## config.mk

```make
export PLATFORM = asap7
export DESIGN_NAME = ball_collision
export DESIGN_NICKNAME = d
export VERILOG_FILES = /design/src/rtl/ball_collision.sv
export SDC_FILE = /design/constraint.sdc
export NUM_CORES = 1
export LEC_CHECK = 0
export BUFFER_PORTS_ARGS = -buffer_cell BUFx2_ASAP7_75t_R
export CORE_MARGIN = 1
export CORE_UTILIZATION = 44
export CORNER = BC
export CTS_CLUSTER_DIAMETER = 5
export DETAILED_ROUTE_END_ITERATION = 8
export PLACE_DENSITY = 0.69
export SLEW_MARGIN = 25
export SYNTH_ARGS = -nofsm -noshare
export SYNTH_HDL_FRONTEND = slang
export SYNTH_SLANG_ARGS = --single-unit
```

## constraint.sdc

```tcl
# times in ps, capacitances in fF
create_clock -name Clk -period 540 [get_ports Clk]
set_clock_uncertainty 15 [all_clocks]
set_input_delay 27 -clock Clk [delete_from_list [all_inputs] [get_ports Clk]]
set_output_delay 27 -clock Clk [all_outputs]
set_load 2 [all_outputs]
```

## src/rtl/ball_collision.sv

```systemverilog
// Pong ball collision classifier: ball vs. ceiling, floor, back wall, paddle and net.
// Latency: one clock. Inputs are sampled on a rising Clk edge and all outputs are registered.
// Backpressure: none. A new classification is produced every cycle and nothing is stalled.
module ball_collision #(
  parameter logic [9:0] CEIL_Y  = 10'd60,
  parameter logic [9:0] FLOOR_Y = 10'd400,
  parameter logic [9:0] BACK_X  = 10'd20,
  parameter logic [9:0] PAD_X   = 10'd595,
  parameter logic [9:0] NET_X   = 10'd640,
  parameter logic [9:0] PAD_H   = 10'd100
) (
  input  logic       Clk,
  input  logic       Rst_n,
  input  logic [9:0] XCord,
  input  logic [9:0] YCord,
  input  logic [9:0] PadTY,
  output logic [5:0] ColSel,
  output logic [2:0] ColOut,
  output logic [9:0] PadBY
);

  localparam logic [2:0] CLS_NONE  = 3'd0;
  localparam logic [2:0] CLS_CEIL  = 3'd1;
  localparam logic [2:0] CLS_FLOOR = 3'd2;
  localparam logic [2:0] CLS_BACK  = 3'd3;
  localparam logic [2:0] CLS_PAD   = 3'd4;
  localparam logic [2:0] CLS_NET   = 3'd5;

  logic [10:0] pad_sum;
  logic [9:0]  pad_by_d, pad_by_q;
  logic [2:0]  col_out_d, col_out_q;
  logic [5:0]  col_sel_d, col_sel_q;
  logic        hit_net, hit_pad, hit_back, hit_floor, hit_ceil;

  // Paddle bottom edge, saturated so a paddle near the screen bottom never wraps to the top.
  always_comb begin
    pad_sum  = {1'b0, PadTY} + {1'b0, PAD_H};
    pad_by_d = pad_sum[10] ? 10'd1023 : pad_sum[9:0];
  end

  // Hit tests against the same-cycle paddle bottom edge, then resolve by fixed priority.
  always_comb begin
    hit_net   = (XCord >= NET_X);
    hit_pad   = (XCord >= PAD_X) && (XCord < NET_X) &&
                (YCord >= PadTY) && (YCord <= pad_by_d);
    hit_back  = (XCord <= BACK_X);
    hit_floor = (YCord >= FLOOR_Y);
    hit_ceil  = (YCord <= CEIL_Y);

    col_out_d = CLS_NONE;
    if (hit_net)        col_out_d = CLS_NET;
    else if (hit_pad)   col_out_d = CLS_PAD;
    else if (hit_back)  col_out_d = CLS_BACK;
    else if (hit_floor) col_out_d = CLS_FLOOR;
    else if (hit_ceil)  col_out_d = CLS_CEIL;

    col_sel_d = 6'd1 << col_out_d;
  end

  // Output registers; reset puts the classifier in the "none" class.
  always_ff @(posedge Clk or negedge Rst_n) begin
    if (!Rst_n) begin
      col_out_q <= CLS_NONE;
      col_sel_q <= 6'b000001;
      pad_by_q  <= 10'd0;
    end else begin
      col_out_q <= col_out_d;
      col_sel_q <= col_sel_d;
      pad_by_q  <= pad_by_d;
    end
  end

  assign ColOut = col_out_q;
  assign ColSel = col_sel_q;
  assign PadBY  = pad_by_q;

endmodule

```

==> summary.txt, run 1 <==
total congestion overflow: 0
Vias: 2101
status: finished, final reports clean
Longest Clk Path Bufs: 2
GR Util All Layers: 6.78%
Syn Std Cell Area: 26.6 sq um
final setup fails: 0
TritonCTS buffer count: 3
Util after Layout: 55.1%
most common cell after layout, fill and taps aside: BUFx2
total routed wirelength: 519 microns
Logic pwr share: 46.4%
FP Rows: 28
Power Density: 4100 mW/mm^2
max-slew violations: 0
clock share of power: 19.0%
fin crit share: 47.7%
clk root buf: BUFx2
post-route cell area: 32.2 sq um
warnings from Yosys: 1
Final Non-Filler Cells: 343
routed length on M2: 210 microns
critical path required time: 545 ps
Net Sw Power: 0.0482 mW
Fmax: 3880 MHz
routed length per instance: 1.51 microns
Critical path origin: PadTY[2]
Worst-path clk slew: 22 ps
CTS Hold Bufs: 11
Worst Path Arrival: 262 ps
RSZ-0062 raised after global routing: no
Seq cells post-synth: 19
antenna diode count: 0
Final GP Congestion: 0.529
die height: 9.78 microns
IO buf count: 50
critical path class: in2reg
Seq pwr share: 34.6%
routed wl M4: 40 microns
Int Pwr: 0.0835 mW
CTS tree: built
post-route DRC violation count: 0
Critical path destination: ColSel[0]
compound-cell area share of the yosys netlist: 29.4%
clock sink total: 19
largest net degree at the start of global routing: 19
placed cell count: 328
Power, Total: 0.132 mW
min Tclk post-route: 258 ps
critical path endpoint category: flip-flop
post-CTS setup repair buffer count: 0
Slew HR: 81.6%
Synth area leaders: DFFASRHQNx1 (27%), INVx1 (6.9%), OA21x2 (6.1%)
Core ar.: 58.4 sq um
IO Count: 51
final hold slack: 0.648 ps
DP Area: 31.1 sq um
setup tns final: 0 ps
Final WS setup: 282 ps
Initial Utilization: 45.6%
M3 wire len: 246 microns
share of layout cells above drive strength 1: 41.5%
sequential element share of the synthesized area: 27.0%
Max IR drop VDD: 0.670 mV
fraction of synthesized cell area in xor and xnor cells: 2.46%
Final Hold Vio Count: 0
adder-cell share of the synthesized area: 0.493%
# nets final: 320
Yosys top cell by area: DFFASRHQNx1
post-synth top area share: 27.0%
post-synthesis simple-gate area fraction: 27.4%
die area: 95.6 sq um
DR pass1 iterations: 3
Mapped Avg Cell Area: 0.121 sq um
commonest non-fill, non-tap cells in the layout: BUFx2 (65), INVx1 (42), DFFASRHQNx1 (19), TIEHIx1 (19), OA21x2 (16)
Net Sw Frac: 36.6%
Worst Setup Start Kind: primary input
vias in the first global route: 2027
synth unique cells: 38
post_cts resized: 0
first-pass GRT wire length: 875 microns
post-synthesis cell count: 220
hold path depth: 3
largest family of logic cells by synthesized area: compound AO/OA/AOI/OAI gates
vias per cell: 6.13
dpl hpwl: 426 microns
H-tree levels: 1
Starting DRT DRC Count: 66
max cap viols: 0
Die Width: 9.78 microns
Setup WS pre-CTS: 262 ps
synthesis-to-layout area growth: 20.7%
ANT nets after route: 0
Hold Crit Class: in2reg
CP Max Fanout: 13
worst-margin pin slew: 58.8 ps
P_leak: 16.4 nW
## sequential cells by signal, indices dropped and copies added, names as in the netlist
| name | cells |
|---|---|
| PadBY | 10 |
| ColSel | 6 |
| ColOut | 3 |
## synth_stat cells
library cell   n
OA222x2        2
OA31x2         1
BUFx3          4
BUFx2          6
NOR2x1        10
AO221x1        3
AO21x1        14
OR2x2          5
OA22x2         3
AO22x1         3
OR5x1          2
TIEHIx1        1
NAND3x2        1
DFFASRHQNx1   19
OR3x1          6
OA211x2        9
OAI21x1        1
AOI221x1       1
NAND2x1        9
NAND3x1        3
OA21x2        16
BUFx4f         1
AOI21x1        3
AOI22x1        1
NAND2x2        1
AND2x2         8
MAJx2          1
XOR2x2         1
AO31x2         1
AND4x1        10
AND3x1        10
XNOR2x2        2
OR4x1          9
BUFx6f         5
INVx1         42
AOI211x1       2
XNOR2x1        1
AO211x2        3
## power by group through the flow
| stage | Clock [mW] | Sequential [mW] | Combinational (mW) |
|---|---|---|---|
| after global placement | 0 | 0.0468 | 0.0594 |
| after floorplan | 0 | 0.0467 | 0.0475 |
| after CTS | 0.0254 | 0.0456 | 0.0613 |
| final | 0.0250 | 0.0456 | 0.0612 |
| after detailed placement | 0 | 0.0468 | 0.0596 |
| after global routing | 0.0267 | 0.0458 | 0.0642 |
## cells by family (layout without fill, tap and decap cells)
family / count (synthesis) / count (layout)
fa+ha+maj: 1 / 1
other cells: 1 / 19
flops: 19 / 19
xor+xnor: 4 / 4
compound gates: 63 / 63
simple gates: 74 / 74
buf+inv: 58 / 107
## how the worst min path moves through the flow
stage          startpoint        end
4_1_cts          XCord[4]  ColSel[3]
3_3_place_gp        Rst_n   PadBY[6]
6_report         XCord[4]  ColSel[3]
3_5_place_dp        Rst_n   PadBY[9]
2_1_floorplan       Rst_n  ColSel[0]
5_1_grt          XCord[4]  ColSel[3]
## per-layer routing
metal  track usage, %  vias up  share of wire (%)
M1                  -      878                  -
M2               15.3     1096                 40
M3               13.6      107                 47
M4               1.38       20                7.7
M5               2.75        0                4.4
M6                  0        0                  0
M7                  0        -                  0
## layout make-up
class	instances	area, sq um
clock buffers	4	0.292
repair buffers	61	4.45
multi-input cells	142	15.9
tie cells	19	0.831
fillers	349	26.2
inverters	42	1.84
flip-flops and latches	19	7.20
well taps	56	1.63
## worst max-delay path, stage by stage
cell	delay (ps)
BUFx2	11
BUFx2	28
AND4x1	18
OR4x1	37
OA22x2	23
OA211x2	26
OR4x1	26
AND4x1	16
AOI211x1	23
OA211x2	26
(Power assumes the default switching activity.)
==> inputs of run 2 (changes only) <==
--- a/config.mk
+++ b/config.mk
@@ -5,13 +5,14 @@
 export SDC_FILE = /design/constraint.sdc
 export NUM_CORES = 1
 export LEC_CHECK = 0
+export ABC_AREA = 1
 export BUFFER_PORTS_ARGS = -buffer_cell BUFx2_ASAP7_75t_R
 export CORE_MARGIN = 1
 export CORE_UTILIZATION = 44
 export CORNER = BC
 export CTS_CLUSTER_DIAMETER = 5
 export DETAILED_ROUTE_END_ITERATION = 8
-export PLACE_DENSITY = 0.69
+export PLACE_DENSITY = 0.72
 export SLEW_MARGIN = 25
 export SYNTH_ARGS = -nofsm -noshare
 export SYNTH_HDL_FRONTEND = slang
==> constraint.sdc (replaced) <==
# times in ps, capacitances in fF
create_clock -name Clk -period 232 [get_ports Clk]
set_clock_uncertainty 15 [all_clocks]
set_input_delay 11.6 -clock Clk [delete_from_list [all_inputs] [get_ports Clk]]
set_output_delay 11.6 -clock Clk [all_outputs]
set_load 2 [all_outputs]
==> run 2 against run 1 <==
Net effect:
- sequential cell count unchanged
- clock power rose by 130%
- via count shrank 4.8%
- worst hold slack gained 0.83 ps
- critical path type unchanged
- synthesized cell count is 5.9% lower
- sequential share of layout area decreased by 1.7 points
- combinational power increased to 2.8 times the previous value
- cell count increased by 9.0%
- non-clock buffer count grew 33
- routed wire length is 12% lower
- critical endpoint is now ColSel[2]
==> summary.txt, run 2 <==
status: finished, final reports clean
M3 wire len: 234 microns
Hold Crit Class: in2async
fin crit share: 91.6%
synthesis-to-layout area growth: 38.7%
max cap viols: 0
Max IR drop VDD: 1.78 mV
CP cell instances: BUFx2, NAND2x2, OAI21x1, NOR2x1, NAND2x1, NAND2x1, NAND2x2, NOR2x1, OAI21x1, NOR2x1, NAND3x1, AOI21x1, OAI21x1, NOR3x1
max incr delay on CP: 27 ps
Initial Utilization: 45.9%
clk root buf: BUFx2
Synth area leaders: DFFASRHQNx1 (29%), INVx1 (8.9%), NOR2x1 (8.0%)
GR Util All Layers: 6.66%
IO buf count: 50
vias in the first global route: 2009
post-synth top area share: 28.7%
top_reg_cell synth: DFFASRHQNx1
largest net degree at the start of global routing: 20
Reg area: 7.20 sq um
compound-cell area share of the yosys netlist: 21.0%
Core ar.: 54.7 sq um
min Tclk post-route: 213 ps
post-route DRC violation count: 0
uppermost layer routed: M5
Final Non-Filler Cells: 374
Mapped Avg Cell Area: 0.121 sq um
placed cell count: 355
antenna diode count: 0
Seq cells post-synth: 19
total congestion overflow: 0
routed length per instance: 1.23 microns
IO Count: 51
multi-input logic area: 15.2 sq um
CP Max Fanout: 5
max FFs per register: 10
sequential element share of the synthesized area: 28.7%
total routed wirelength: 459 microns
max-slew violations: 0
Worst Path Arrival: 226 ps
critical path endpoint category: flip-flop
vias per cell: 5.35
routed wl M4: 40 microns
Power Density: 9680 mW/mm^2
Yosys top cell by area: DFFASRHQNx1
Worst-path clk slew: 23 ps
Final Hold Vio Count: 0
Longest Clk Path Bufs: 2
Fill cells: 348
die height: 9.55 microns
share of layout cells above drive strength 1: 38.4%
warnings from Yosys: 1
RSZ-0062 raised after global routing: no
critical path's top delay family: simple AND/OR/NAND/NOR gates
Starting DRT DRC Count: 15
die area: 91.2 sq um
setup tns final: 0 ps
synth unique cells: 31
critical path class: in2reg
final setup fails: 0
FP Rows: 27
routed length on M2: 157 microns
largest family of logic cells by synthesized area: simple AND/OR/NAND/NOR gates
most numerous cell in the Yosys netlist: INVx1
Async SR Flop Fraction: 100%
clock sink total: 19
CTS tree: built
post-synthesis simple-gate area fraction: 32.1%
H-tree levels: 1
commonest non-fill, non-tap cells in the layout: BUFx2 (69), INVx1 (51), BUFx3 (27), NOR2x1 (23)
critical path required time: 245 ps
TritonCTS buffer count: 3
Synth top cells by count: INVx1 (51), NOR2x1 (23), DFFASRHQNx1 (19)
fraction of synthesized cell area in xor and xnor cells: 7.03%
Vias: 2000
adder-cell share of the synthesized area: 0.523%
Syn Std Cell Area: 25.1 sq um
Fmax: 4700 MHz
first-pass GRT wire length: 786 microns
Final GP Congestion: 0.538
# nets final: 353
most common cell after layout, fill and taps aside: BUFx2
Slew HR: 81.5%
DR pass1 iterations: 4
Die Width: 9.55 microns
Worst Setup Start Kind: primary input
post-synthesis cell count: 207
dpl hpwl: 412 microns
worst-margin pin slew: 59.3 ps
post-CTS setup repair buffer count: 0
CP Buf/Inv Count: 1
ANT nets after route: 0
highest-delay cell along the critical path: OAI21x1
P_leak: 18.4 nW
## run 2: cell types whose count changed after synthesis, moves of 7 or more
cell,delta
NAND2x1,+9
OA21x2,-15
INVx1,+9
AOI21x1,+12
XOR2x2,+9
AND3x1,-7
OA211x2,-9
AND4x1,-10
OAI21x1,+14
OR4x1,-9
NOR2x1,+13
## run 2: worst max path at each step
| stage | cells past startpoint | startpoint | endpoint | slack [ps] |
|---|---|---|---|---|
| after detailed placement | 14 | PadTY[2] | ColSel[2] | -18 |
| after CTS | 14 | PadTY[2] | ColSel[2] | 18 |
| after global routing | 13 | PadTY[3] | ColSel[0] | 9 |
| after floorplan | 13 | PadTY[2] | ColSel[0] | -9 |
| after global placement | 14 | PadTY[2] | ColSel[1] | -12 |
| final | 14 | PadTY[2] | ColSel[2] | 19 |
## run 2: metal layers
metal  GRT usage (%)  vias up
M5              3.07        0
M4              1.61       33
M3              14.6       87
M7                 0        -
M6                 0        0
M1                 -      859
M2              12.9     1021
## run 2: what timing repair did
item                                   CTS  global route
endpoints found under the hold margin   26             0
hold buffers                            15             0
gates resized for setup                  0             0
## run 2: cell type report
| type | instances | area share (%) |
|---|---|---|
| multi-input cells | 132 | 43.7 |
| repair buffers | 94 | 21.2 |
| inverters | 52 | 6.58 |
| tie cells | 19 | 2.39 |
| clock buffers | 4 | 0.838 |
| well taps | 54 | 4.52 |
| flip-flops and latches | 19 | 20.7 |
## run 2: where the power goes
part	internal (mW)	leakage, nW	total, mW	switching [mW]
clock	0.0231	0.174	0.0587	0.0357
sequential	0.104	2.19	0.106	0.00249
combinational	0.0792	16.0	0.172	0.0928
total	0.206	18.4	0.337	0.131
## run 2: cell families (layout without fill, tap and decap cells)
family	after synthesis	count (layout)
simple gates	74	74
compound gates	46	46
xor+xnor	11	11
other cells	1	19
fa+ha+maj	1	1
buf+inv	55	150
flops	19	19
## run 2: stage by stage
stage | power (mW) | setup slack [ps] | hold WS (ps) | utilization, % | cell area, sq um
detailed placement | 0.277 | -17.5 | 4.93 | 61.1 | 33.4
global route | 0.349 | 9.07 | 2.00 | 63.6 | 34.8
global placement | 0.276 | -11.8 | 4.98 | 61.1 | 33.4
CTS | 0.338 | 18.2 | 0.450 | 63.6 | 34.8
finish | 0.337 | 19.4 | 1.48 | 63.6 | 34.8
floorplan | 0.222 | -9.08 | -29.2 | - | 26.0
==> inputs of run 3 (changes only) <==
--- a/config.mk
+++ b/config.mk
@@ -6,7 +6,7 @@
 export NUM_CORES = 1
 export LEC_CHECK = 0
 export ABC_AREA = 1
-export BUFFER_PORTS_ARGS = -buffer_cell BUFx2_ASAP7_75t_R
+export BUFFER_PORTS_ARGS = -buffer_cell BUFx4_ASAP7_75t_R
 export CORE_MARGIN = 1
 export CORE_UTILIZATION = 44
 export CORNER = BC
==> constraint.sdc (replaced) <==
# times in ps, capacitances in fF
create_clock -name Clk -period 192 [get_ports Clk]
set_clock_uncertainty 15 [all_clocks]
set_input_delay 9.6 -clock Clk [delete_from_list [all_inputs] [get_ports Clk]]
set_output_delay 9.6 -clock Clk [all_outputs]
set_load 2 [all_outputs]
==> run 3 against run 2 <==
Net effect:
- the flow now finishes with violations (negative setup slack)
- power is 36% higher
- routed wire length rose by 10%
- global-route usage up 0.85 points
- worst setup slack lost 29 ps
- die area unchanged
- clock power increased by 26%
- clock-buffer cell count fell by 1
- worst hold slack gained 0.26 ps
- non-clock buffer count grew 29
- first-iteration DRC count increased to 2.5 times the previous value
- critical path depth stayed put
- critical endpoint unchanged
- largest power group unchanged
==> summary.txt, run 3 (synthesis gave the netlist of run 2 again) <==
Final Non-Filler Cells: 403
Fmax: 4970 MHz
Final Hold Vio Count: 0
die area: 91.2 sq um
DR pass1 iterations: 2
Critical path destination: ColSel[2]
Power Density: 11500 mW/mm^2
max cap viols: 0
vias per cell: 5.33
Worst-path clk slew: 24 ps
Core ar.: 54.7 sq um
max-slew violations: 0
ANT nets after route: 0
Setup WS pre-CTS: -59.5 ps
TritonCTS buffer count: 3
clk root buf: BUFx2
multi-input logic area: 15.6 sq um
die height: 9.55 microns
status: finished, violations left
critical path endpoint category: flip-flop
Worst Setup Start Kind: primary input
fin crit share: 105%
first-pass GRT wire length: 896 microns
CP Depth: 14
P_leak: 23.3 nW
final setup fails: 6
Vias: 2146
synthesis-to-layout area growth: 58.7%
Util after Layout: 72.8%
IO buf count: 50
Worst Path Arrival: 207 ps
FP Rows: 27
IO Count: 51
Power, Total: 0.457 mW
Critical path origin: PadTY[2]
Reg area: 7.20 sq um
critical path's top delay family: simple AND/OR/NAND/NOR gates
clock sink total: 19
critical path class: in2reg
worst-margin pin slew: 61.4 ps
total routed wirelength: 507 microns
highest-delay cell along the critical path: XOR2x2
Hold Crit Class: in2reg
Longest Clk Path Bufs: 2
GR Util All Layers: 7.51%
antenna diode count: 0
max incr delay on CP: 21 ps
Final WS setup: -9.09 ps
# nets final: 382
vias in the first global route: 2220
M3 wire len: 274 microns
failing checks: negative setup slack
Final GP Congestion: 0.506
max FFs per register: 10
CP Max Fanout: 6
post-route DRC violation count: 0
most common cell after layout, fill and taps aside: BUFx3
routed wl M4: 38 microns
placed cell count: 381
Die Width: 9.55 microns
Slew HR: 80.8%
Initial Utilization: 45.9%
dpl hpwl: 460 microns
critical path required time: 198 ps
routed length per instance: 1.26 microns
min Tclk post-route: 201 ps
Starting DRT DRC Count: 38
total congestion overflow: 0
H-tree levels: 1
largest net degree at the start of global routing: 20
commonest non-fill, non-tap cells in the layout: BUFx3 (59), INVx1 (50), BUFx4 (46), NOR2x1 (23)
min-delay src: PadTY[0]
CP cell instances: BUFx12f, NAND2x2, OAI21x1, OAI21x1, BUFx6f, NAND2x2, XOR2x2, NAND2x2, NOR2x2, NAND3x1, NOR2x1, AOI21x1, OAI21x1, NOR3x1
routed length on M2: 168 microns
CP Buf/Inv Count: 2
Max IR drop VDD: 2.46 mV
Fill cells: 309
RSZ-0062 raised after global routing: yes
CTS tree: built
share of layout cells above drive strength 1: 45.3%
==> run 3: cell count changes in the layout (fill, tap and decap cells not counted), moves of 2 or more <==
| cell | change |
|---|---|
| BUFx2 | -56 |
| BUFx4 | +46 |
| BUFx3 | +32 |
| NAND2x1 | -3 |
| NAND2x2 | +3 |
| BUFx12f | +2 |
| BUFx4f | +2 |
| BUFx6f | +2 |
| INVx3 | +2 |
==> run 3: power breakdown <==
part | switching [mW] | internal [mW] | leakage (nW)
combinational | 0.120 | 0.135 | 20.9
sequential | 0.00310 | 0.125 | 2.19
clock | 0.0490 | 0.0247 | 0.196
==> run 3: area by class of cell <==
type / count / share of cell area (%)
tie cells: 19 / 2.09
inverters: 52 / 5.86
repair buffers: 123 / 30.0
multi-input cells: 132 / 39.3
clock buffers: 3 / 0.549
well taps: 54 / 3.95
clock inverters: 1 / 0.220
flip-flops and latches: 19 / 18.1
==> run 3: how the worst min path moves through the flow <==
stage / endpoint / cells past startpoint / slack, ps
after floorplan: ColSel[0] / 0 / -31
after detailed placement: ColOut[0] / 1 / 4
after global routing: ColSel[5] / 4 / 0.9
after CTS: PadBY[0] / 5 / 0.8
final: PadBY[0] / 5 / 2
after global placement: ColSel[3] / 1 / 4
==> run 3: metal layers <==
| layer | GRT usage [%] | up-vias | share of wire [%] |
|---|---|---|---|
| M1 | - | 916 | - |
| M2 | 14.6 | 1112 | 33 |
| M3 | 16.9 | 84 | 54 |
| M4 | 1.52 | 34 | 7.5 |
| M5 | 3.12 | 0 | 5.3 |
| M6 | 0 | 0 | 0 |
| M7 | 0 | - | 0 |
==> run 3: repair_timing <==
item / 4_1_cts / 5_1_grt
endpoints found under the hold margin: 24 / 0
setup buffers: 8 / 0
gates resized for setup: 21 / 0
hold buffers: 10 / 0
endpoints found under the setup margin: 7 / 7
pin swaps: 22 / 9
==> run 3: through the flow <==
step / setup TNS [ps] / area (sq um) / hold WS (ps)
final: -43.6 / 39.8 / 1.75
after detailed placement: -379 / 37.1 / 3.82
after floorplan: -303 / 26.0 / -31.2
after global placement: -341 / 37.1 / 3.97
after CTS: -55.4 / 39.8 / 0.840
after global routing: -99.0 / 39.8 / 0.873
